The PDK used here is ASAP7 with modified .lib files: the timing, capacitance and power values were changed, while the .lef, .gds and wire RC files are unchanged. All results below are for the modified .lib, and differ from what the original PDK gives.

[src/rtl/conv_pkg.sv]
// Shared definitions for the 3-row convolution column feeder: widths, the idle
// counter sentinel, the fetch FSM states and the packed column layout.
package conv_pkg;

  localparam int unsigned PIX_W = 8;
  localparam int unsigned CNT_W = 7;

  localparam logic [CNT_W-1:0] CNT_SENTINEL = 7'h7F;

  typedef enum logic [2:0] {
    ST_IDLE,
    ST_RD0,
    ST_RD1,
    ST_RD2,
    ST_EMIT
  } state_e;

  // First member lands in the MSBs, so row0 (window top row) sits at [7:0].
  typedef struct packed {
    logic [PIX_W-1:0] row2;
    logic [PIX_W-1:0] row1;
    logic [PIX_W-1:0] row0;
  } col_t;

endpackage

[src/rtl/conv_col_feeder.sv]
// Streams 3-pixel columns of a row-major image out of a 1-cycle-latency pixel RAM,
// one column every 4 cycles, tagged with the window row/column counters.
module conv_col_feeder
  import conv_pkg::*;
#(
  parameter int unsigned IMG_W  = 28,
  parameter int unsigned IMG_H  = 28,
  parameter int unsigned ADDR_W = 10
) (
  input  logic                 clk,
  input  logic                 rst,
  input  logic                 start,
  output logic                 mem_rd_en,
  output logic [ADDR_W-1:0]    mem_addr,
  input  logic [PIX_W-1:0]     mem_rdata,
  output logic [3*PIX_W-1:0]   pix,
  output logic [CNT_W-1:0]     count_i,
  output logic [CNT_W-1:0]     count_j,
  output logic                 col_valid,
  output logic                 busy,
  output logic                 done
);

  localparam logic [ADDR_W-1:0] ROW_STEP  = ADDR_W'(IMG_W);
  localparam logic [ADDR_W-1:0] ROW_STEP2 = ADDR_W'(2 * IMG_W);
  localparam logic [CNT_W-1:0]  LAST_J    = CNT_W'(IMG_W - 1);
  localparam logic [CNT_W-1:0]  LAST_I    = CNT_W'(IMG_H - 3);

  state_e              state_q, state_d;
  logic [CNT_W-1:0]    i_q, i_d;
  logic [CNT_W-1:0]    j_q, j_d;
  logic [ADDR_W-1:0]   base_q, base_d;
  logic [ADDR_W-1:0]   addr_q, addr_d;
  logic [ADDR_W-1:0]   col_addr;
  logic                rd_en_q, rd_en_d;
  logic [PIX_W-1:0]    row0_q, row1_q;
  col_t                pix_q, emit_col;
  logic [CNT_W-1:0]    ci_q, cj_q;
  logic                col_valid_q, busy_q, done_q;
  logic                last_col;

  assign last_col = (j_q == LAST_J) && (i_q == LAST_I);

  always_comb begin
    state_d = state_q;
    i_d     = i_q;
    j_d     = j_q;
    base_d  = base_q;
    unique case (state_q)
      ST_IDLE: begin
        if (start) begin
          state_d = ST_RD0;
          i_d     = '0;
          j_d     = '0;
          base_d  = '0;
        end
      end
      ST_RD0:  state_d = ST_RD1;
      ST_RD1:  state_d = ST_RD2;
      ST_RD2:  state_d = ST_EMIT;
      ST_EMIT: begin
        if (last_col) begin
          state_d = ST_IDLE;
        end else begin
          state_d = ST_RD0;
          if (j_q == LAST_J) begin
            j_d    = '0;
            i_d    = i_q + CNT_W'(1);
            base_d = base_q + ROW_STEP;
          end else begin
            j_d = j_q + CNT_W'(1);
          end
        end
      end
      default: state_d = ST_IDLE;
    endcase
  end

  // Address is registered against the next state so the strobe lines up with RD0..RD2.
  always_comb begin
    col_addr = base_d + ADDR_W'(j_d);
    addr_d   = addr_q;
    rd_en_d  = 1'b0;
    unique case (state_d)
      ST_RD0: begin addr_d = col_addr;             rd_en_d = 1'b1; end
      ST_RD1: begin addr_d = col_addr + ROW_STEP;  rd_en_d = 1'b1; end
      ST_RD2: begin addr_d = col_addr + ROW_STEP2; rd_en_d = 1'b1; end
      default: ;
    endcase
  end

  always_comb begin
    emit_col.row2 = mem_rdata;
    emit_col.row1 = row1_q;
    emit_col.row0 = row0_q;
  end

  always_ff @(posedge clk) begin
    if (rst) begin
      state_q     <= ST_IDLE;
      i_q         <= '0;
      j_q         <= '0;
      base_q      <= '0;
      addr_q      <= '0;
      rd_en_q     <= 1'b0;
      row0_q      <= '0;
      row1_q      <= '0;
      pix_q       <= '0;
      ci_q        <= CNT_SENTINEL;
      cj_q        <= CNT_SENTINEL;
      col_valid_q <= 1'b0;
      busy_q      <= 1'b0;
      done_q      <= 1'b0;
    end else begin
      state_q     <= state_d;
      i_q         <= i_d;
      j_q         <= j_d;
      base_q      <= base_d;
      addr_q      <= addr_d;
      rd_en_q     <= rd_en_d;
      col_valid_q <= (state_d == ST_EMIT);
      busy_q      <= (state_d != ST_IDLE);
      done_q      <= (state_q == ST_EMIT) && (state_d == ST_IDLE);
      if (state_q == ST_IDLE && state_d == ST_RD0) begin
        ci_q <= CNT_SENTINEL;
        cj_q <= CNT_SENTINEL;
      end
      if (state_d == ST_EMIT) begin
        ci_q <= i_q;
        cj_q <= j_q;
      end
      if (state_q == ST_RD1) row0_q <= mem_rdata;
      if (state_q == ST_RD2) row1_q <= mem_rdata;
      if (state_q == ST_EMIT) pix_q <= emit_col;
    end
  end

  // Row 2 arrives during EMIT, so it is passed straight through while the column is shown.
  assign pix       = (state_q == ST_EMIT) ? emit_col : pix_q;
  assign mem_rd_en = rd_en_q;
  assign mem_addr  = addr_q;
  assign count_i   = ci_q;
  assign count_j   = cj_q;
  assign col_valid = col_valid_q;
  assign busy      = busy_q;
  assign done      = done_q;

endmodule

[config.mk]
export PLATFORM = asap7
export DESIGN_NAME = conv_col_feeder
export DESIGN_NICKNAME = d
export VERILOG_FILES = /design/src/rtl/conv_pkg.sv /design/src/rtl/conv_col_feeder.sv
export SDC_FILE = /design/constraint.sdc
export NUM_CORES = 1
export LEC_CHECK = 0
export ABC_AREA = 1
export BC_NLDM_LIB_FILES = /design/modified/asap7sc7p5t_AO_RVT_FF_nldm_211120.lib /design/modified/asap7sc7p5t_INVBUF_RVT_FF_nldm_220122.lib /design/modified/asap7sc7p5t_OA_RVT_FF_nldm_211120.lib /design/modified/asap7sc7p5t_SIMPLE_RVT_FF_nldm_211120.lib /design/modified/asap7sc7p5t_SEQ_RVT_FF_nldm_220123.lib
export BUFFER_PORTS_ARGS = -buffer_cell BUFx4_ASAP7_75t_R
export CAP_MARGIN = 25
export CORE_MARGIN = 1
export CORE_UTILIZATION = 53
export CORNER = BC
export DETAILED_ROUTE_END_ITERATION = 10
export PLACE_DENSITY = 0.75
export SYNTH_ARGS = -nofsm -noshare
export SYNTH_HDL_FRONTEND = slang
export SYNTH_SLANG_ARGS = --single-unit
[constraint.sdc]
# times in ps, capacitances in fF
create_clock -name clk -period 580 [get_ports clk]
set_input_delay 58 -clock clk [delete_from_list [all_inputs] [get_ports clk]]
set_output_delay 58 -clock clk [all_outputs]
set_load 5 [all_outputs]
[asap7_excerpts/config.mk]
# Some lines of asap7/config.mk
# A value set with ?= is a default, which the design's own settings replace.
export DONT_USE_CELLS          = *x1p*_ASAP7* *xp*_ASAP7*
export DONT_USE_CELLS          += SDF* ICG*
export IO_PLACER_H             ?= M4
export IO_PLACER_V             ?= M5
export PLACE_DENSITY ?= 0.60
export MIN_ROUTING_LAYER       ?= M2
export MIN_CLK_ROUTING_LAYER   ?= M4
export MAX_ROUTING_LAYER       ?= M7
[asap7_excerpts/tech.lef]
# Some lines of asap7/lef/asap7_tech_1x_201209.lef
LAYER M1
  TYPE ROUTING ;
  DIRECTION VERTICAL ;
  PITCH 0.036 ;
  WIDTH 0.018 ;
END M1
LAYER M2
  TYPE ROUTING ;
  DIRECTION HORIZONTAL ;
  WIDTH 0.018 ;
  PITCH 0.045 0.036 ;
END M2
LAYER M3
  TYPE ROUTING ;
  DIRECTION VERTICAL ;
  PITCH 0.036 ;
  WIDTH 0.018 ;
END M3
LAYER M4
  TYPE ROUTING ;
  DIRECTION HORIZONTAL ;
  PITCH 0.048 ;
  WIDTH 0.024 ;
END M4
LAYER M5
  TYPE ROUTING ;
  DIRECTION VERTICAL ;
  PITCH 0.048 ;
  WIDTH 0.024 ;
END M5
LAYER M6
  TYPE ROUTING ;
  DIRECTION HORIZONTAL ;
  PITCH 0.064 ;
  WIDTH 0.032 ;
END M6
LAYER M7
  TYPE ROUTING ;
  DIRECTION VERTICAL ;
  PITCH 0.064 ;
  WIDTH 0.032 ;
  TYPE ROUTING ;
  DIRECTION VERTICAL ;
END M7
# Some lines of asap7/lef/asap7sc7p5t_28_R_1x_220121a.lef
SITE asap7sc7p5t
  CLASS CORE ;
  SIZE 0.054 BY 0.270 ;
END asap7sc7p5t
[asap7_excerpts/setRC.tcl]
# Some lines of asap7/setRC.tcl
# kohm/um and fF/um, for estimates until the routed wires are extracted.
set_layer_rc -layer M2 -resistance 4.62311E-02 -capacitance 1.84542E-01
set_layer_rc -layer M3 -resistance 3.63251E-02 -capacitance 1.53955E-01
set_layer_rc -layer M4 -resistance 2.03083E-02 -capacitance 1.89434E-01
set_layer_rc -layer M5 -resistance 1.93005E-02 -capacitance 1.71593E-01
set_layer_rc -layer M6 -resistance 1.18619E-02 -capacitance 1.76146E-01
set_layer_rc -layer M7 -resistance 1.25311E-02 -capacitance 1.47030E-01
set_wire_rc -signal -resistance 3.23151E-02 -capacitance 1.73323E-01
set_wire_rc -clock -resistance 5.13971E-02 -capacitance 1.44549E-01
[asap7_excerpts/modified/cells.lib]
/* Modified .lib (not the original ASAP7 values) */
/* An excerpt, not the whole library; the values are the modified ones that the flow read. It holds,
   for a selection of cell families, the type with the most total area after synthesis of run 1. It
   also covers part of the worst setup path after synthesis of run 1. Some of that path's arcs have
   their delay table, with only the index points near the path's slews and loads. Of an arc's
   conditions, only those that set its delay on the path are kept. The other tables are samples, cut
   to their first index points. All files have the units and conditions of the first. Everything
   else is left out. */
/* /design/modified/asap7sc7p5t_AO_RVT_FF_nldm_211120.lib (modified) */
library (asap7sc7p5t_AO_RVT_FF_nldm_211120) {
  delay_model : table_lookup;
  capacitive_load_unit (1,ff);
  leakage_power_unit : "1pW";
  time_unit : "1ps";
  voltage_unit : "1V";
  nom_voltage : 0.77;
  lu_table_template (delay_template_7x7_x1) {
    variable_1 : input_net_transition;
    variable_2 : total_output_net_capacitance;
  }
  power_lut_template (power_template_7x7_x1) {
    variable_1 : input_transition_time;
    variable_2 : total_output_net_capacitance;
  }
  cell (AO22x1_ASAP7_75t_R) {
    area : 0.13122;
    pin (Y) {
      direction : output;
      function : "(A1 * A2) + (B1 * B2)";
      timing () {
        related_pin : "B1";
        timing_sense : positive_unate;
        timing_type : combinational;
        when : "(!A1 * A2 * B2)";
        cell_fall (delay_template_7x7_x1) {
          index_1 ("20, 40");
          index_2 ("1.44, 2.88");
          values ( \
            "24.0597, 27.8895", \
            "29.1807, 33.1328" \
          );
        }
      }
    }
    pin (A1) {
      direction : input;
      capacitance : 0.394365;
      rise_capacitance : 0.394365;
      fall_capacitance : 0.394143;
    }
    pin (A2) {
      direction : input;
      capacitance : 0.428538;
      rise_capacitance : 0.423277;
      fall_capacitance : 0.428538;
    }
    pin (B1) {
      direction : input;
      capacitance : 0.417512;
      rise_capacitance : 0.417512;
      fall_capacitance : 0.412579;
    }
    pin (B2) {
      direction : input;
      capacitance : 0.442823;
      rise_capacitance : 0.442823;
      fall_capacitance : 0.442274;
    }
  }
  cell (AOI21x1_ASAP7_75t_R) {
    area : 0.11664;
    leakage_power () {
      value : 97.759;
    }
    pin (Y) {
      direction : output;
      function : "(!A1 * !B) + (!A2 * !B)";
      internal_power () {
        related_pin : "B";
        when : "(!A1 * !A2)";
        rise_power (power_template_7x7_x1) {
          index_1 ("5, 10");
          index_2 ("0.36, 0.72");
          values ( \
            "0.334544, 0.339469", \
            "0.328914, 0.331647" \
          );
        }
      }
    }
    pin (A1) {
      direction : input;
      capacitance : 1.1778;
      rise_capacitance : 1.16212;
      fall_capacitance : 1.1778;
    }
    pin (A2) {
      direction : input;
      capacitance : 1.03528;
      rise_capacitance : 1.0344;
      fall_capacitance : 1.03528;
    }
    pin (B) {
      direction : input;
      capacitance : 1.17954;
      rise_capacitance : 1.17954;
      fall_capacitance : 1.17717;
    }
  }
}
/* /design/modified/asap7sc7p5t_INVBUF_RVT_FF_nldm_220122.lib (modified) */
library (asap7sc7p5t_INVBUF_RVT_FF_nldm_211120) {
  lu_table_template (delay_template_7x7_x1) {
    variable_1 : input_net_transition;
    variable_2 : total_output_net_capacitance;
  }
  cell (BUFx2_ASAP7_75t_R) {
    area : 0.0729;
    leakage_power () {
      value : 111.333;
    }
    pin (Y) {
      direction : output;
      function : "A";
      timing () {
        related_pin : "A";
        timing_sense : positive_unate;
        timing_type : combinational;
        cell_rise (delay_template_7x7_x1) {
          index_1 ("5, 10, 20");
          index_2 ("1.44, 2.88");
          values ( \
            "13.3463, 15.7516", \
            "14.95, 17.3492", \
            "17.792, 20.1762" \
          );
        }
      }
    }
    pin (A) {
      direction : input;
      capacitance : 0.709762;
      rise_capacitance : 0.709762;
      fall_capacitance : 0.709348;
    }
  }
  cell (INVx1_ASAP7_75t_R) {
    area : 0.04374;
    leakage_power () {
      value : 69.1463;
    }
    pin (Y) {
      direction : output;
      function : "!A";
    }
    pin (A) {
      direction : input;
      capacitance : 0.717902;
      rise_capacitance : 0.717862;
      fall_capacitance : 0.717902;
    }
  }
  cell (INVx4_ASAP7_75t_R) {
    area : 0.08748;
    pin (Y) {
      direction : output;
      function : "!A";
      timing () {
        related_pin : "A";
        timing_sense : negative_unate;
        timing_type : combinational;
        cell_fall (delay_template_7x7_x1) {
          index_1 ("20, 40, 80");
          index_2 ("5.76, 11.52");
          values ( \
            "14.7177, 21.1343", \
            "18.8305, 27.3936", \
            "23.7613, 35.0939" \
          );
        }
      }
    }
    pin (A) {
      direction : input;
      capacitance : 2.72297;
      rise_capacitance : 2.72297;
      fall_capacitance : 2.71909;
    }
  }
}
/* /design/modified/asap7sc7p5t_OA_RVT_FF_nldm_211120.lib (modified) */
library (asap7sc7p5t_OA_RVT_FF_nldm_211120) {
  lu_table_template (delay_template_7x7_x1) {
    variable_1 : input_net_transition;
    variable_2 : total_output_net_capacitance;
  }
  cell (OA21x2_ASAP7_75t_R) {
    area : 0.10206;
    leakage_power () {
      value : 203.636;
    }
    pin (Y) {
      direction : output;
      function : "(A1 * B) + (A2 * B)";
    }
    pin (A1) {
      direction : input;
      capacitance : 0.847149;
      rise_capacitance : 0.835864;
      fall_capacitance : 0.847149;
    }
    pin (A2) {
      direction : input;
      capacitance : 0.888431;
      rise_capacitance : 0.888431;
      fall_capacitance : 0.888337;
    }
    pin (B) {
      direction : input;
      capacitance : 0.87176;
      rise_capacitance : 0.87176;
      fall_capacitance : 0.862075;
    }
  }
  cell (OAI21x1_ASAP7_75t_R) {
    area : 0.11664;
    pin (Y) {
      direction : output;
      function : "(!A1 * !A2) + (!B)";
      timing () {
        related_pin : "B";
        timing_sense : negative_unate;
        timing_type : combinational;
        when : "(!A1 * A2)";
        cell_rise (delay_template_7x7_x1) {
          index_1 ("40, 80");
          index_2 ("1.44, 2.88, 5.76, 11.52");
          values ( \
            "13.8846, 18.2436, 25.0107, 35.3596", \
            "18.5134, 24.3208, 33.5082, 47.4382" \
          );
        }
      }
    }
    pin (A1) {
      direction : input;
      capacitance : 1.69772;
      rise_capacitance : 1.69772;
      fall_capacitance : 1.67814;
    }
    pin (A2) {
      direction : input;
      capacitance : 1.47812;
      rise_capacitance : 1.47633;
      fall_capacitance : 1.47812;
    }
    pin (B) {
      direction : input;
      capacitance : 1.88908;
      rise_capacitance : 1.88823;
      fall_capacitance : 1.88908;
    }
  }
}
/* /design/modified/asap7sc7p5t_SIMPLE_RVT_FF_nldm_211120.lib (modified) */
library (asap7sc7p5t_SIMPLE_RVT_FF_nldm_250407) {
  lu_table_template (delay_template_7x7) {
    variable_1 : input_net_transition;
    variable_2 : total_output_net_capacitance;
  }
  power_lut_template (power_template_7x7) {
    variable_1 : input_transition_time;
    variable_2 : total_output_net_capacitance;
  }
  cell (AND2x2_ASAP7_75t_R) {
    area : 0.08748;
    cell_leakage_power : 186.435;
    leakage_power () {
      value : 186.435;
    }
    pin (Y) {
      direction : output;
      function : "(A * B)";
      timing () {
        related_pin : "A";
        timing_sense : positive_unate;
        timing_type : combinational;
        cell_rise (delay_template_7x7) {
          index_1 ("10, 20");
          index_2 ("1.44, 2.88, 5.76");
          values ( \
            "22.6755, 26.3118, 32.5822", \
            "25.2077, 28.8633, 35.1522" \
          );
        }
      }
    }
    pin (A) {
      direction : input;
      capacitance : 0.593803;
      rise_capacitance : 0.593803;
      fall_capacitance : 0.581948;
    }
    pin (B) {
      direction : input;
      capacitance : 0.605862;
      rise_capacitance : 0.604946;
      fall_capacitance : 0.605862;
    }
  }
  cell (FAx1_ASAP7_75t_R) {
    area : 0.20412;
    cell_leakage_power : 164.336;
    leakage_power () {
      value : 164.336;
    }
    pin (CON) {
      direction : output;
      function : "(!A * !B) + (!A * !CI) + (!B * !CI)";
      timing () {
        related_pin : "A";
        timing_sense : negative_unate;
        timing_type : combinational;
        when : "(!B * CI)";
        cell_fall (delay_template_7x7) {
          index_1 ("20, 40");
          index_2 ("1.44, 2.88");
          values ( \
            "24.8881, 33.3443", \
            "29.3766, 38.6721" \
          );
        }
      }
    }
    pin (SN) {
      direction : output;
      function : "(A * B * !CI) + (A * !B * CI) + (!A * B * CI) + (!A * !B * !CI)";
    }
    pin (A) {
      direction : input;
      capacitance : 2.45194;
      rise_capacitance : 2.45194;
      fall_capacitance : 2.44968;
    }
    pin (B) {
      direction : input;
      capacitance : 2.69038;
      rise_capacitance : 2.68645;
      fall_capacitance : 2.69038;
    }
    pin (CI) {
      direction : input;
      capacitance : 1.98155;
      rise_capacitance : 1.97885;
      fall_capacitance : 1.98155;
    }
  }
  cell (NAND2x1_ASAP7_75t_R) {
    area : 0.08748;
    cell_leakage_power : 77.4042;
    leakage_power () {
      value : 77.4042;
    }
    pin (Y) {
      direction : output;
      function : "(!A) + (!B)";
    }
    pin (A) {
      direction : input;
      capacitance : 1.28399;
      rise_capacitance : 1.28399;
      fall_capacitance : 1.24392;
    }
    pin (B) {
      direction : input;
      capacitance : 1.28585;
      rise_capacitance : 1.28394;
      fall_capacitance : 1.28585;
    }
  }
  cell (NAND2x2_ASAP7_75t_R) {
    area : 0.1458;
    pin (Y) {
      direction : output;
      function : "(!A) + (!B)";
      timing () {
        related_pin : "B";
        timing_sense : negative_unate;
        timing_type : combinational;
        cell_rise (delay_template_7x7) {
          index_1 ("40, 80, 160");
          index_2 ("2.88, 5.76");
          values ( \
            "22.0629, 29.6033", \
            "29.9258, 39.8264", \
            "41.574, 54.7116" \
          );
        }
      }
    }
    pin (A) {
      direction : input;
      capacitance : 2.49792;
      rise_capacitance : 2.49792;
      fall_capacitance : 2.42307;
    }
    pin (B) {
      direction : input;
      capacitance : 2.64389;
      rise_capacitance : 2.63936;
      fall_capacitance : 2.64389;
    }
  }
  cell (NOR2x1_ASAP7_75t_R) {
    area : 0.08748;
    cell_leakage_power : 60.0935;
    leakage_power () {
      value : 60.0935;
    }
    pin (Y) {
      direction : output;
      function : "(!A * !B)";
      timing () {
        related_pin : "A";
        timing_sense : negative_unate;
        timing_type : combinational;
        cell_rise (delay_template_7x7) {
          index_1 ("5, 10");
          index_2 ("0.72, 1.44");
          values ( \
            "7.2763, 9.30214", \
            "8.58328, 10.6738" \
          );
        }
      }
      internal_power () {
        related_pin : "B";
        rise_power (power_template_7x7) {
          index_1 ("5, 10");
          index_2 ("0.72, 1.44");
          values ( \
            "0.571121, 0.58432", \
            "0.556447, 0.567393" \
          );
        }
      }
    }
    pin (A) {
      direction : input;
      capacitance : 1.32912;
      rise_capacitance : 1.28436;
      fall_capacitance : 1.32912;
    }
    pin (B) {
      direction : input;
      capacitance : 1.34711;
      rise_capacitance : 1.34711;
      fall_capacitance : 1.34472;
    }
  }
  cell (OR2x2_ASAP7_75t_R) {
    area : 0.08748;
    cell_leakage_power : 167.674;
    leakage_power () {
      value : 167.674;
    }
    pin (Y) {
      direction : output;
      function : "(A) + (B)";
      timing () {
        related_pin : "A";
        timing_sense : positive_unate;
        timing_type : combinational;
        cell_rise (delay_template_7x7) {
          index_1 ("5, 10");
          index_2 ("1.44, 2.88, 5.76");
          values ( \
            "15.5692, 18.1365, 22.6623", \
            "17.2704, 19.831, 24.3652" \
          );
        }
      }
    }
    pin (A) {
      direction : input;
      capacitance : 0.67746;
      rise_capacitance : 0.662583;
      fall_capacitance : 0.67746;
    }
    pin (B) {
      direction : input;
      capacitance : 0.67501;
      rise_capacitance : 0.67501;
      fall_capacitance : 0.674336;
    }
  }
  cell (XOR2x2_ASAP7_75t_R) {
    area : 0.16038;
    cell_leakage_power : 212.922;
    leakage_power () {
      value : 212.922;
    }
    pin (Y) {
      direction : output;
      function : "(A * !B) + (!A * B)";
      timing () {
        related_pin : "B";
        timing_sense : non_unate;
        timing_type : combinational;
        cell_rise (delay_template_7x7) {
          index_1 ("20, 40");
          index_2 ("1.44, 2.88");
          values ( \
            "36.2909, 39.6489", \
            "41.9598, 45.3028" \
          );
        }
      }
    }
    pin (A) {
      direction : input;
      capacitance : 1.25474;
      rise_capacitance : 1.15759;
      fall_capacitance : 1.25474;
    }
    pin (B) {
      direction : input;
      capacitance : 1.36299;
      rise_capacitance : 1.36299;
      fall_capacitance : 1.35475;
    }
  }
}
/* /design/modified/asap7sc7p5t_SEQ_RVT_FF_nldm_220123.lib (modified) */
library (asap7sc7p5t_SEQ_RVT_FF_nldm_220123) {
  lu_table_template (delay_template_7x7) {
    variable_1 : input_net_transition;
    variable_2 : total_output_net_capacitance;
  }
  power_lut_template (passive_power_template_7x1) {
    variable_1 : input_transition_time;
  }
  cell (DFFHQNx1_ASAP7_75t_R) {
    area : 0.2916;
    leakage_power () {
      value : 302.903;
    }
    pin (QN) {
      direction : output;
      function : "IQN";
      timing () {
        related_pin : "CLK";
        timing_sense : non_unate;
        timing_type : rising_edge;
        cell_rise (delay_template_7x7) {
          index_1 ("5, 10");
          index_2 ("2.88, 5.76, 11.52, 23.04");
          values ( \
            "49.7635, 60.4299, 79.1011, 114.676", \
            "51.5645, 62.2549, 80.9414, 116.503" \
          );
        }
      }
    }
    pin (CLK) {
      direction : input;
      capacitance : 0.50635;
      rise_capacitance : 0.501926;
      fall_capacitance : 0.50635;
      internal_power () {
        when : "(!D * !QN)";
        fall_power (passive_power_template_7x1) {
          index_1 ("5, 10");
          values ( \
            "0.576651, 0.571996" \
          );
        }
      }
    }
    pin (D) {
      direction : input;
      capacitance : 0.602709;
      rise_capacitance : 0.602709;
      fall_capacitance : 0.600678;
    }
    ff (IQN,IQNN) {
      clocked_on : "CLK";
      next_state : "!D";
    }
  }
}
The following results are with the modified .lib, not the original.
* Word level (Yosys, flattened, before mapping)
Cells that the tools add are included.
W data, S select, Z words.
** Storage, ports and cells
- Output and inout bits :: 52
- Bits of input ports :: 11
- Word-level logic and storage cells :: 67
- Flip-flop bits (word level) :: 95
** Cells by class
- Equal/unequal tests :: 13
- Mux-type cells :: 21
- Reduce and logical (&&, ||, !) cells :: 11
- Add/sub/neg operators :: 6
** Operator list (count)
- $mux W7 :: 9
- $mux W10 :: 3
- $pmux W10 S3 :: 1
- $pmux W7 S2 :: 2
- $mux W24 :: 1
- $add A10 B5 Y10 const B :: 2
- $pmux W10 S2 :: 1
- $pmux W3 S5 :: 1
- $add A7 B1 Y7 const B :: 2
- $eq A7 B5 Y1 const B :: 2
- $eq A3 B2 Y1 const B :: 4
- $add A10 B6 Y10 const B :: 1
- $add A10 B7 Y10 :: 1
- $eq A3 B1 Y1 const B :: 2
- $eq A3 B3 Y1 const B :: 2
- $logic_not A3 Y1 :: 2
- $ne A2 B2 Y1 const B :: 3
- $reduce_bool A3 Y1 :: 2
- $reduce_and A4 Y1 :: 1
- $reduce_bool A2 Y1 :: 2
- $logic_and A1 B1 Y1 :: 3
- $mux W3 :: 1
- $reduce_or A3 Y1 :: 1
- $mux W1 :: 2

* Logic depth before layout (Yosys ltp)
Gate-level depths: netlist of run 1.
- Depth in word-level cells :: 8
- Mapped depth :: 21
- Gate-level depth less buffers :: 20

* Worst setup path after synthesis of run 1
Ideal clock, no wire load.
- Kind :: register to register
- Start :: register state_q[2]
- End :: register addr_q[8] (netlist: mem_addr[8])
- Setup time :: 12.8 ps
- Path buffers :: 0
- Clock period less this slack :: 499.0 ps
- Data required time :: 567.2 ps
- Data arrival time :: 486.2 ps
- Stages on the path, launching flop included :: 17
- Path slack :: 81.0 ps
- Cells stage by stage :: DFFHQNx1 -> INVx4 -> NAND2x2 -> INVx3 -> AO22x1 -> INVx1 -> AND2x2 -> FAx1 -> OAI21x1 -> AOI21x1 -> AOI21x1 -> AOI211x1 -> NAND2x2 -> NAND2x2 -> XOR2x2 -> OA21x2 -> AOI21x1
** Between the ends
- Word-level cells in the longest chain between the ends :: 5
- Elaborated cells between the ends (all ways) :: 17
- Those cells by class :: 3 x add/sub; 7 x eq/ne; 5 x mux; 2 x reduce/logical
** Ends and longest elaborated chain
- start: declaration :: line conv_col_feeder.sv:29 : state_e state_q, state_d;
- start signal: assignment :: line conv_col_feeder.sv:115 : state_q <= state_d;
- $eq A3 B3 Y1 or $logic_not A3 Y1 (tied branches) :: line conv_col_feeder.sv:49 : unique case (state_q)
- $pmux W10 S2 or $pmux W7 S2 (tied branches) :: line conv_col_feeder.sv:49
- $add A10 B7 Y10 :: line conv_col_feeder.sv:81 : col_addr = base_d + ADDR_W'(j_d);
- $add A10 B6 Y10 or $add A10 B5 Y10 (tied branches) :: line conv_col_feeder.sv:87, conv_col_feeder.sv:86
- $pmux W10 S3 :: line conv_col_feeder.sv:84 : unique case (state_d)
- end signal: assignment :: line conv_col_feeder.sv:119 : addr_q <= addr_d;
- end: declaration :: line conv_col_feeder.sv:33 : logic [ADDR_W-1:0] addr_q, addr_d;
Parallel ways exist; a longest one is shown, timed or not.
A chain may end at the register's enable or synchronous reset.

* Worst setup path after layout of run 1
- Start :: register state_q[2]
- End :: register addr_q[9] (netlist: mem_addr[9])
Same word-level chain as after synthesis.

* The excerpt's cells in the synthesized netlist of run 1
** Instances and area
- DFFHQNx1 :: count 94, total area 27.410 µm²
- NOR2x1 :: count 98, total area 8.573 µm²
- AOI21x1 :: count 37, total area 4.316 µm²
- OA21x2 :: count 38, total area 3.878 µm²
- INVx1 :: count 86, total area 3.762 µm²
- AND2x2 :: count 36, total area 3.149 µm²
- NAND2x1 :: count 24, total area 2.100 µm²
- XOR2x2 :: count 13, total area 2.085 µm²
- BUFx2 :: count 22, total area 1.604 µm²
- OAI21x1 :: count 13, total area 1.516 µm²
- NAND2x2 :: count 8, total area 1.166 µm²
- OR2x2 :: count 5, total area 0.437 µm²
- AO22x1 :: count 3, total area 0.394 µm²
- FAx1 :: count 1, total area 0.204 µm²
- INVx4 :: count 2, total area 0.175 µm²
- other types (20) :: count 140, total area 16.869 µm²
- total :: count 620, total area 77.638 µm²

* Worst setup path after synthesis of run 1, arc by arc
Ideal clock, no wire load.
** Launch
- Kind :: register to register
- Clock arrival at the launching flip-flop :: 0.0 ps
** Arc by arc
- DFFHQNx1 :: timing arc CLK to QN, transitions rise to rise, slew at the input 0.0 ps, fanout 6, load 6.95 fF, arc delay 62.5 ps
- INVx4 :: timing arc A to Y, transitions rise to fall, slew at the input 56.9 ps, fanout 3, load 9.10 fF, arc delay 26.6 ps
- NAND2x2 :: timing arc A to Y, transitions fall to rise, slew at the input 34.2 ps, fanout 10, load 14.11 fF, arc delay 45.1 ps
- INVx3 :: timing arc A to Y, transitions rise to fall, slew at the input 65.6 ps, fanout 7, load 6.35 fF, arc delay 27.2 ps
- AO22x1 :: timing arc B1 to Y, transitions fall to fall, slew at the input 35.1 ps, fanout 2, load 1.72 fF, arc delay 28.7 ps
- INVx1 :: timing arc A to Y, transitions fall to rise, slew at the input 13.1 ps, fanout 2, load 1.63 fF, arc delay 15.1 ps
- AND2x2 :: timing arc A to Y, transitions rise to rise, slew at the input 19.4 ps, fanout 2, load 3.80 fF, arc delay 30.7 ps
- FAx1 :: timing arc A to CON, transitions rise to fall, slew at the input 22.7 ps, fanout 2, load 2.61 fF, arc delay 32.4 ps
- OAI21x1 :: timing arc B to Y, transitions fall to rise, slew at the input 58.8 ps, fanout 4, load 3.70 fF, arc delay 23.4 ps
- AOI21x1 :: timing arc A2 to Y, transitions rise to fall, slew at the input 33.2 ps, fanout 3, load 3.25 fF, arc delay 15.5 ps
- AOI21x1 :: timing arc A2 to Y, transitions fall to rise, slew at the input 22.2 ps, fanout 5, load 5.20 fF, arc delay 22.5 ps
- AOI211x1 :: timing arc A1 to Y, transitions rise to fall, slew at the input 35.2 ps, fanout 5, load 7.21 fF, arc delay 42.2 ps
- NAND2x2 :: timing arc B to Y, transitions fall to rise, slew at the input 72.4 ps, fanout 2, load 3.50 fF, arc delay 30.5 ps
- NAND2x2 :: timing arc B to Y, transitions rise to fall, slew at the input 35.1 ps, fanout 4, load 5.84 fF, arc delay 21.7 ps
- XOR2x2 :: timing arc B to Y, transitions fall to rise, slew at the input 28.8 ps, fanout 1, load 0.84 fF, arc delay 37.4 ps
- OA21x2 :: timing arc A1 to Y, transitions rise to rise, slew at the input 9.7 ps, fanout 1, load 1.03 fF, arc delay 18.6 ps
- AOI21x1 :: timing arc A2 to Y, transitions rise to fall, slew at the input 9.0 ps, fanout 1, load 0.60 fF, arc delay 6.3 ps
** End of the path
- Data arrival time :: 486.2 ps
- Data required time :: 567.2 ps
- Path slack :: 81.0 ps

The following results are with the modified .lib, not the original.
==> results of run 1 <==
==> flip-flops by register name, summed over array words and instances (netlist names) <==
name and cells:
j_q 7, base_q 10, row1_q 8, busy 1
mem_addr 10, pix_q 24, done 1, count_j 7
state_q 3, count_i 7, row0_q 8, i_q 7
mem_rd_en 1
==> power by group through the flow <==
stage,Combinational [W],Sequential (W),Clock (W)
final,0.0000877,0.000207,0.000150
after global routing,0.0000914,0.000208,0.000158
after CTS,0.0000880,0.000208,0.000151
after detailed placement,0.0000879,0.000216,0
after global placement,0.0000872,0.000215,0
after floorplan,0.0000705,0.000215,0
==> metrics by stage <==
step                      instances  cell area, um^2  total power [W]
after floorplan                 620             77.6         0.000286
after global placement          750             85.0         0.000303
after detailed placement        750             85.0         0.000303
after CTS                       766             86.9         0.000447
after global routing            766             86.9         0.000458
final                           766             86.9         0.000445
==> cell usage after synthesis <==
library cell / n
AND2x2: 36
AND3x1: 12
AND4x1: 1
AO21x1: 48
AO22x1: 3
AO31x2: 2
AO32x1: 7
AOI211x1: 16
AOI21x1: 37
AOI221x1: 1
AOI22x1: 18
BUFx2: 22
BUFx4f: 1
BUFx6f: 1
DFFHQNx1: 94
FAx1: 1
INVx1: 86
INVx2: 7
INVx3: 4
INVx4: 2
NAND2x1: 24
NAND2x2: 8
NAND3x1: 4
NAND3x2: 1
NOR2x1: 98
NOR2x2: 6
NOR3x1: 6
NOR3x2: 1
OA211x2: 1
OA21x2: 38
OA22x2: 1
OAI21x1: 13
OR2x2: 5
XNOR2x2: 2
XOR2x2: 13
==> kinds of logic (layout without fill, tap and decap cells) <==
kind of cell	after synthesis	in the layout	synth area share (%)
flops	94	94	35.3
buf+inv	123	181	8.38
simple gates	202	202	25.3
xor+xnor	15	15	3.10
compound gates	185	185	27.7
fa+ha+maj	1	1	0.263
==> area by class of cell <==
type	count	area share (%)
flip-flops and latches	94	31.6
inverters	99	5.35
repair buffers	66	7.69
clock inverters	4	0.436
well taps	88	2.95
multi-input cells	403	50.3
clock buffers	12	1.68
==> worst min-delay path by stage <==
stage,start,slack (ps),end,depth (start not counted)
6_report,mem_rdata[6],25,row1_q[6],2
5_1_grt,mem_rdata[1],22,row1_q[1],2
4_1_cts,mem_rdata[6],24,row1_q[6],2
3_5_place_dp,i_q[5],49,count_i[5],1
3_3_place_gp,i_q[5],49,count_i[5],1
2_1_floorplan,mem_addr[5],46,mem_addr[5],1
==> routing by layer <==
metal,up-vias,global-route usage (%),wire (um)
M7,-,0,0
M3,201,18.8,724
M5,0,2.64,36
M4,39,2.61,99
M1,2110,-,-
M2,2846,20.3,570
M6,0,0,0
==> critical path: cells and delay by family (launching register included) <==
kind / cells / cell delay [ps]
AND/OR/NAND/NOR: 6 / 172
buffers and inverters: 3 / 77
adder cells (fa/ha/maj): 1 / 34
AO/OA/AOI/OAI: 8 / 174
flip-flops: 1 / 71
==> impl_metrics.tcl, run 1 <==
set metrics [dict create \
    status "completed" \
    clk_latency_ps 53 \
    cts_tree "done" \
    fin_util_pct 60.7 \
    syn_avg_cell_area_um2 0.125 \
    gr-total-overflow 0 \
    holdWs_ps 25.4 \
    start_util_pct 54.3 \
    max_stage_delay_ps 71 \
    drive_above_1_share_pct 31.0 \
    cts_buffers 9 \
    layout_common_cells "98 x NOR2x1, 94 x DFFHQNx1, 85 x INVx1" \
    switching_share_pct 33.6 \
    drtAntennaViolNets 0 \
    path_common_cell "AOI21x1" \
    port_buffers 62 \
    p_int_w 0.000296 \
    cts-root-buf "BUFx4" \
    rows 44 \
    ir_drop_uv 1640 \
    yosysTopAreaCell "DFFHQNx1" \
    place_ws_ps 46.4 \
    synth_area_leaders "DFFHQNx1 35%, NOR2x1 11%, AOI21x1 5.6%, AO21x1 5.4%, OA21x2 5.0%" \
    diodes 0 \
    vias_per_cell 6.78 \
    final_nets 685 \
    hp-class "in -> reg" \
    synth_cells 620 \
    synth_warnings 1 \
    synth_area_um2 77.6 \
    synth_nets 632 \
    fin_ws_ps 45.3 \
    ff2ff_setup_slack_ps 45 \
    skew_ps 4.24 \
    die_w_um 14.1 \
    first_iter_violations 89 \
    arrival_ps 588 \
    crit_chain "INVx4, NAND2x2, INVx3, AO22x1, INVx1, AND2x2, FAx1, OAI21x1, AOI21x1, AOI21x1, AOI211x1, NAND2x2, NAND2x2, NAND2x2, AOI21x1, AOI21x1, AOI21x1, OR2x2" \
    hold_violations 0 \
    ys_seq_area_share_pct 35.3 \
    syn2layout_area_growth_pct 11.9 \
    drv_slew 0 \
    rsz0062_at_grt "no" \
    fin_crit_ps 535 \
    cts_num_sinks 94 \
    max_cap_violations 0 \
    routabilityCongestion 0.578 \
    regArea_um2 27.4 \
    drt-total-wl_um 1430 \
    drc_errors 0 \
    grt_max_degree 43 \
    holdBufCountCts 0 \
    cts_max_level 3 \
    crit_required_ps 633 \
    report.final.setup_viol 0 \
    slowest_stage "DFFHQNx1" \
    grt_usage_pct 9.15 \
    synth_cell_types 35 \
    p_comb_share_pct 19.7 \
    final_common_cell "NOR2x1" \
    pwr-share-seq_pct 46.6 \
    tightest_slew_ps 187 \
    cts.repair.resized 0 \
    dpl.hpwl_um 1120 \
    crit_type "reg -> reg" \
    wire_per_inst_um 1.87 \
    startpoint "state_q[2]" \
    ioPinCount 63 \
    switchingPower_w 0.000149 \
    clkTransAtPathRegs_ps 23 \
    postCtsSetupBuffers 0 \
    p_leak_nw 91.5 \
    power_density_nw_per_um2 5120 \
    grt_pass1_wl_um 2330 \
    coreArea_um2 143 \
    fmax_mhz 1870 \
    fp.dieH_um 14.1 \
    cp_max_fo 10 \
    start_kind "flip-flop" \
    fillers 758 \
    ff2ff_path_depth 18 \
    die-area_um2 199 \
    p_clk_share_pct 33.7 \
    r2r_start "state_q[2]" \
    ys_seq_elements 94 \
    grt_pass1_vias 4893 \
    multi_input_area_um2 43.7 \
    timing.rr.end "mem_addr[9]" \
    max_slew_margin_pct 41.6 \
    finalCritPeriodShare_pct 92.2 \
    cts.path.max_buffers 2 \
    first_pass_iters 4 \
    synth_top_area_share_pct 35.3 \
    num_vias 5196 \
    crit_end "mem_addr[9]" \
    end_kind "flip-flop" \
    setup_tns_ps 0 \
]
No activity file was read; power rests on OpenSTA's default activity.
==> run 2: changes to the inputs <==
--- a/config.mk
+++ b/config.mk
@@ -10,10 +10,10 @@
 export BUFFER_PORTS_ARGS = -buffer_cell BUFx4_ASAP7_75t_R
 export CAP_MARGIN = 25
 export CORE_MARGIN = 1
-export CORE_UTILIZATION = 53
+export CORE_UTILIZATION = 60
 export CORNER = BC
 export DETAILED_ROUTE_END_ITERATION = 10
-export PLACE_DENSITY = 0.75
+export PLACE_DENSITY = 0.83
 export SYNTH_ARGS = -nofsm -noshare
 export SYNTH_HDL_FRONTEND = slang
 export SYNTH_SLANG_ARGS = --single-unit
The following results are with the modified .lib, not the original.
==> run 2 against run 1 <==
Effect of this change:
- fmax grew 1.7%
- sequential share of layout area hardly changed
- via count is 0.96% lower
- first-iteration DRC count down 1.1%
- final area about the same
- final cell count decreased by 0.91%
- register-to-register slack improved by 9 ps
- worst hold slack lost 0.83 ps
- wire length is 3.7% lower
- die area down 10%
- global-route usage rose by 0.69 points
- core utilization rose by 8.5 points
- critical path type unchanged
==> impl_metrics.tcl, run 2 (synthesized netlist as in run 1, its figures left out) <==
set metrics [dict create \
    num_vias 5146 \
    gr-total-overflow 0 \
    coreArea_um2 126 \
    max_cap_violations 0 \
    cts.repair.resized 0 \
    fp.dieH_um 13.4 \
    skew_ps 3.95 \
    ioPinCount 63 \
    fillers 671 \
    start_util_pct 61.8 \
    drv_slew 0 \
    drive_above_1_share_pct 30.9 \
    hp-class "in -> reg" \
    ff2ff_setup_slack_ps 54 \
    cts_max_level 3 \
    hold_violations 0 \
    final_nets 684 \
    cp_max_fo 10 \
    rsz0062_at_grt "no" \
    holdBufCountCts 0 \
    end_kind "flip-flop" \
    clk_latency_ps 53 \
    p_leak_nw 91.7 \
    crit_type "reg -> reg" \
    first_iter_violations 88 \
    drt-total-wl_um 1380 \
    clkTransAtPathRegs_ps 23 \
    report.final.setup_viol 0 \
    vias_per_cell 6.78 \
    cts-root-buf "BUFx4" \
    grt_pass1_wl_um 2320 \
    holdWs_ps 24.5 \
    start_kind "flip-flop" \
    wire_per_inst_um 1.81 \
    finalCritPeriodShare_pct 90.7 \
    fmax_mhz 1900 \
    regMostFlops "pix_q" \
    r2r_start "state_q[2]" \
    grt_pass1_vias 5017 \
    ir_drop_uv 1490 \
    first_pass_iters 4 \
    setup_tns_ps 0 \
    cts_tree "done" \
    arrival_ps 578 \
    port_buffers 62 \
    routabilityCongestion 0.559 \
    fin_crit_ps 526 \
    largest_reg_flops 24 \
    max_slew_margin_pct 47.0 \
    syn2layout_area_growth_pct 11.9 \
    crit_required_ps 632 \
    final_common_cell "NOR2x1" \
    die_w_um 13.4 \
    rows 41 \
    grt_usage_pct 9.84 \
    cts.path.max_buffers 2 \
    cts_num_sinks 94 \
    dpl.hpwl_um 1060 \
    drc_errors 0 \
    status "completed" \
    grt_max_degree 60 \
    postCtsSetupBuffers 0 \
    power_density_nw_per_um2 5230 \
    cts_buffers 9 \
    drtAntennaViolNets 0 \
    die-area_um2 179 \
    startpoint "state_q[2]" \
    diodes 0 \
    layout_common_cells "98 x NOR2x1, 94 x DFFHQNx1, 85 x INVx1" \
    holdCritStartpoint "mem_rdata[6]" \
    tightest_slew_ps 170 \
]
-- run 2: cell count changes in the layout (fill, tap and decap cells not counted) --
cell / previous run / this run
INVx3: 5 / 4
BUFx2: 1 / 0
BUFx6f: 1 / 3
BUFx8: 0 / 1
BUFx3: 4 / 2
-- run 2: worst paths after layout --
path                      end  depth (start not counted)
setup / recovery  mem_addr[9]                         18
hold / removal      row1_q[6]                          2
setup reg to reg  mem_addr[9]                         18
hold reg to reg    count_i[5]                          1
-- run 2: cell type report --
type                       count  area, um^2  share of cell area [%]
clock inverter                 3       0.306                   0.353
timing repair buffer          65        6.65                    7.66
clock buffer                  13        1.71                    1.96
inverter                      99        4.65                    5.36
sequential                    94        27.4                    31.6
multi-input combinational    403        43.7                    50.4
tap                           82        2.39                    2.75
-- run 2: through the flow --
step	instance area (um^2)	total power, W	utilization (%)	setup WS (ps)	std cells
4_1_cts	86.8	0.000456	69.2	57.0	759
2_1_floorplan	77.6	0.000286	-	81.0	620
3_5_place_dp	84.8	0.000303	67.6	55.4	743
3_3_place_gp	84.8	0.000302	67.6	74.5	743
6_report	86.8	0.000454	69.2	54.2	759
5_1_grt	86.8	0.000466	69.2	31.2	759
-- run 2: report_power, final --
part	total [W]	switching (W)	internal (W)	leakage, nW
logic	0.0000875	0.0000545	0.0000329	59.4
clock network	0.000159	0.0000898	0.0000692	2.34
registers	0.000207	0.00000436	0.000203	30.0
-- run 2: per-layer routing --
| metal | up-vias | wire, um | GRT usage [%] |
|---|---|---|---|
| M1 | 2108 | - | - |
| M2 | 2805 | 556 | 22.6 |
| M3 | 199 | 694 | 20.3 |
| M4 | 34 | 94 | 2.32 |
| M5 | 0 | 31 | 2.72 |
| M6 | 0 | 0 | 0 |
| M7 | - | 0 | 0 |
-- run 2: worst max-delay path, cell delays in order (launching register included) --
cell and delay, ps:
DFFHQNx1 71, INVx4 20, NAND2x2 45, NOR3x1 34
AOI21x1 28, AOI21x1 18, NAND2x1 24, FAx1 41
OAI21x1 25, AOI21x1 17, AOI21x1 24, AOI211x1 44
NAND2x2 32, NAND2x2 23, NAND2x2 22, AOI21x1 10
AOI21x1 11, AOI21x1 10, OR2x2 18
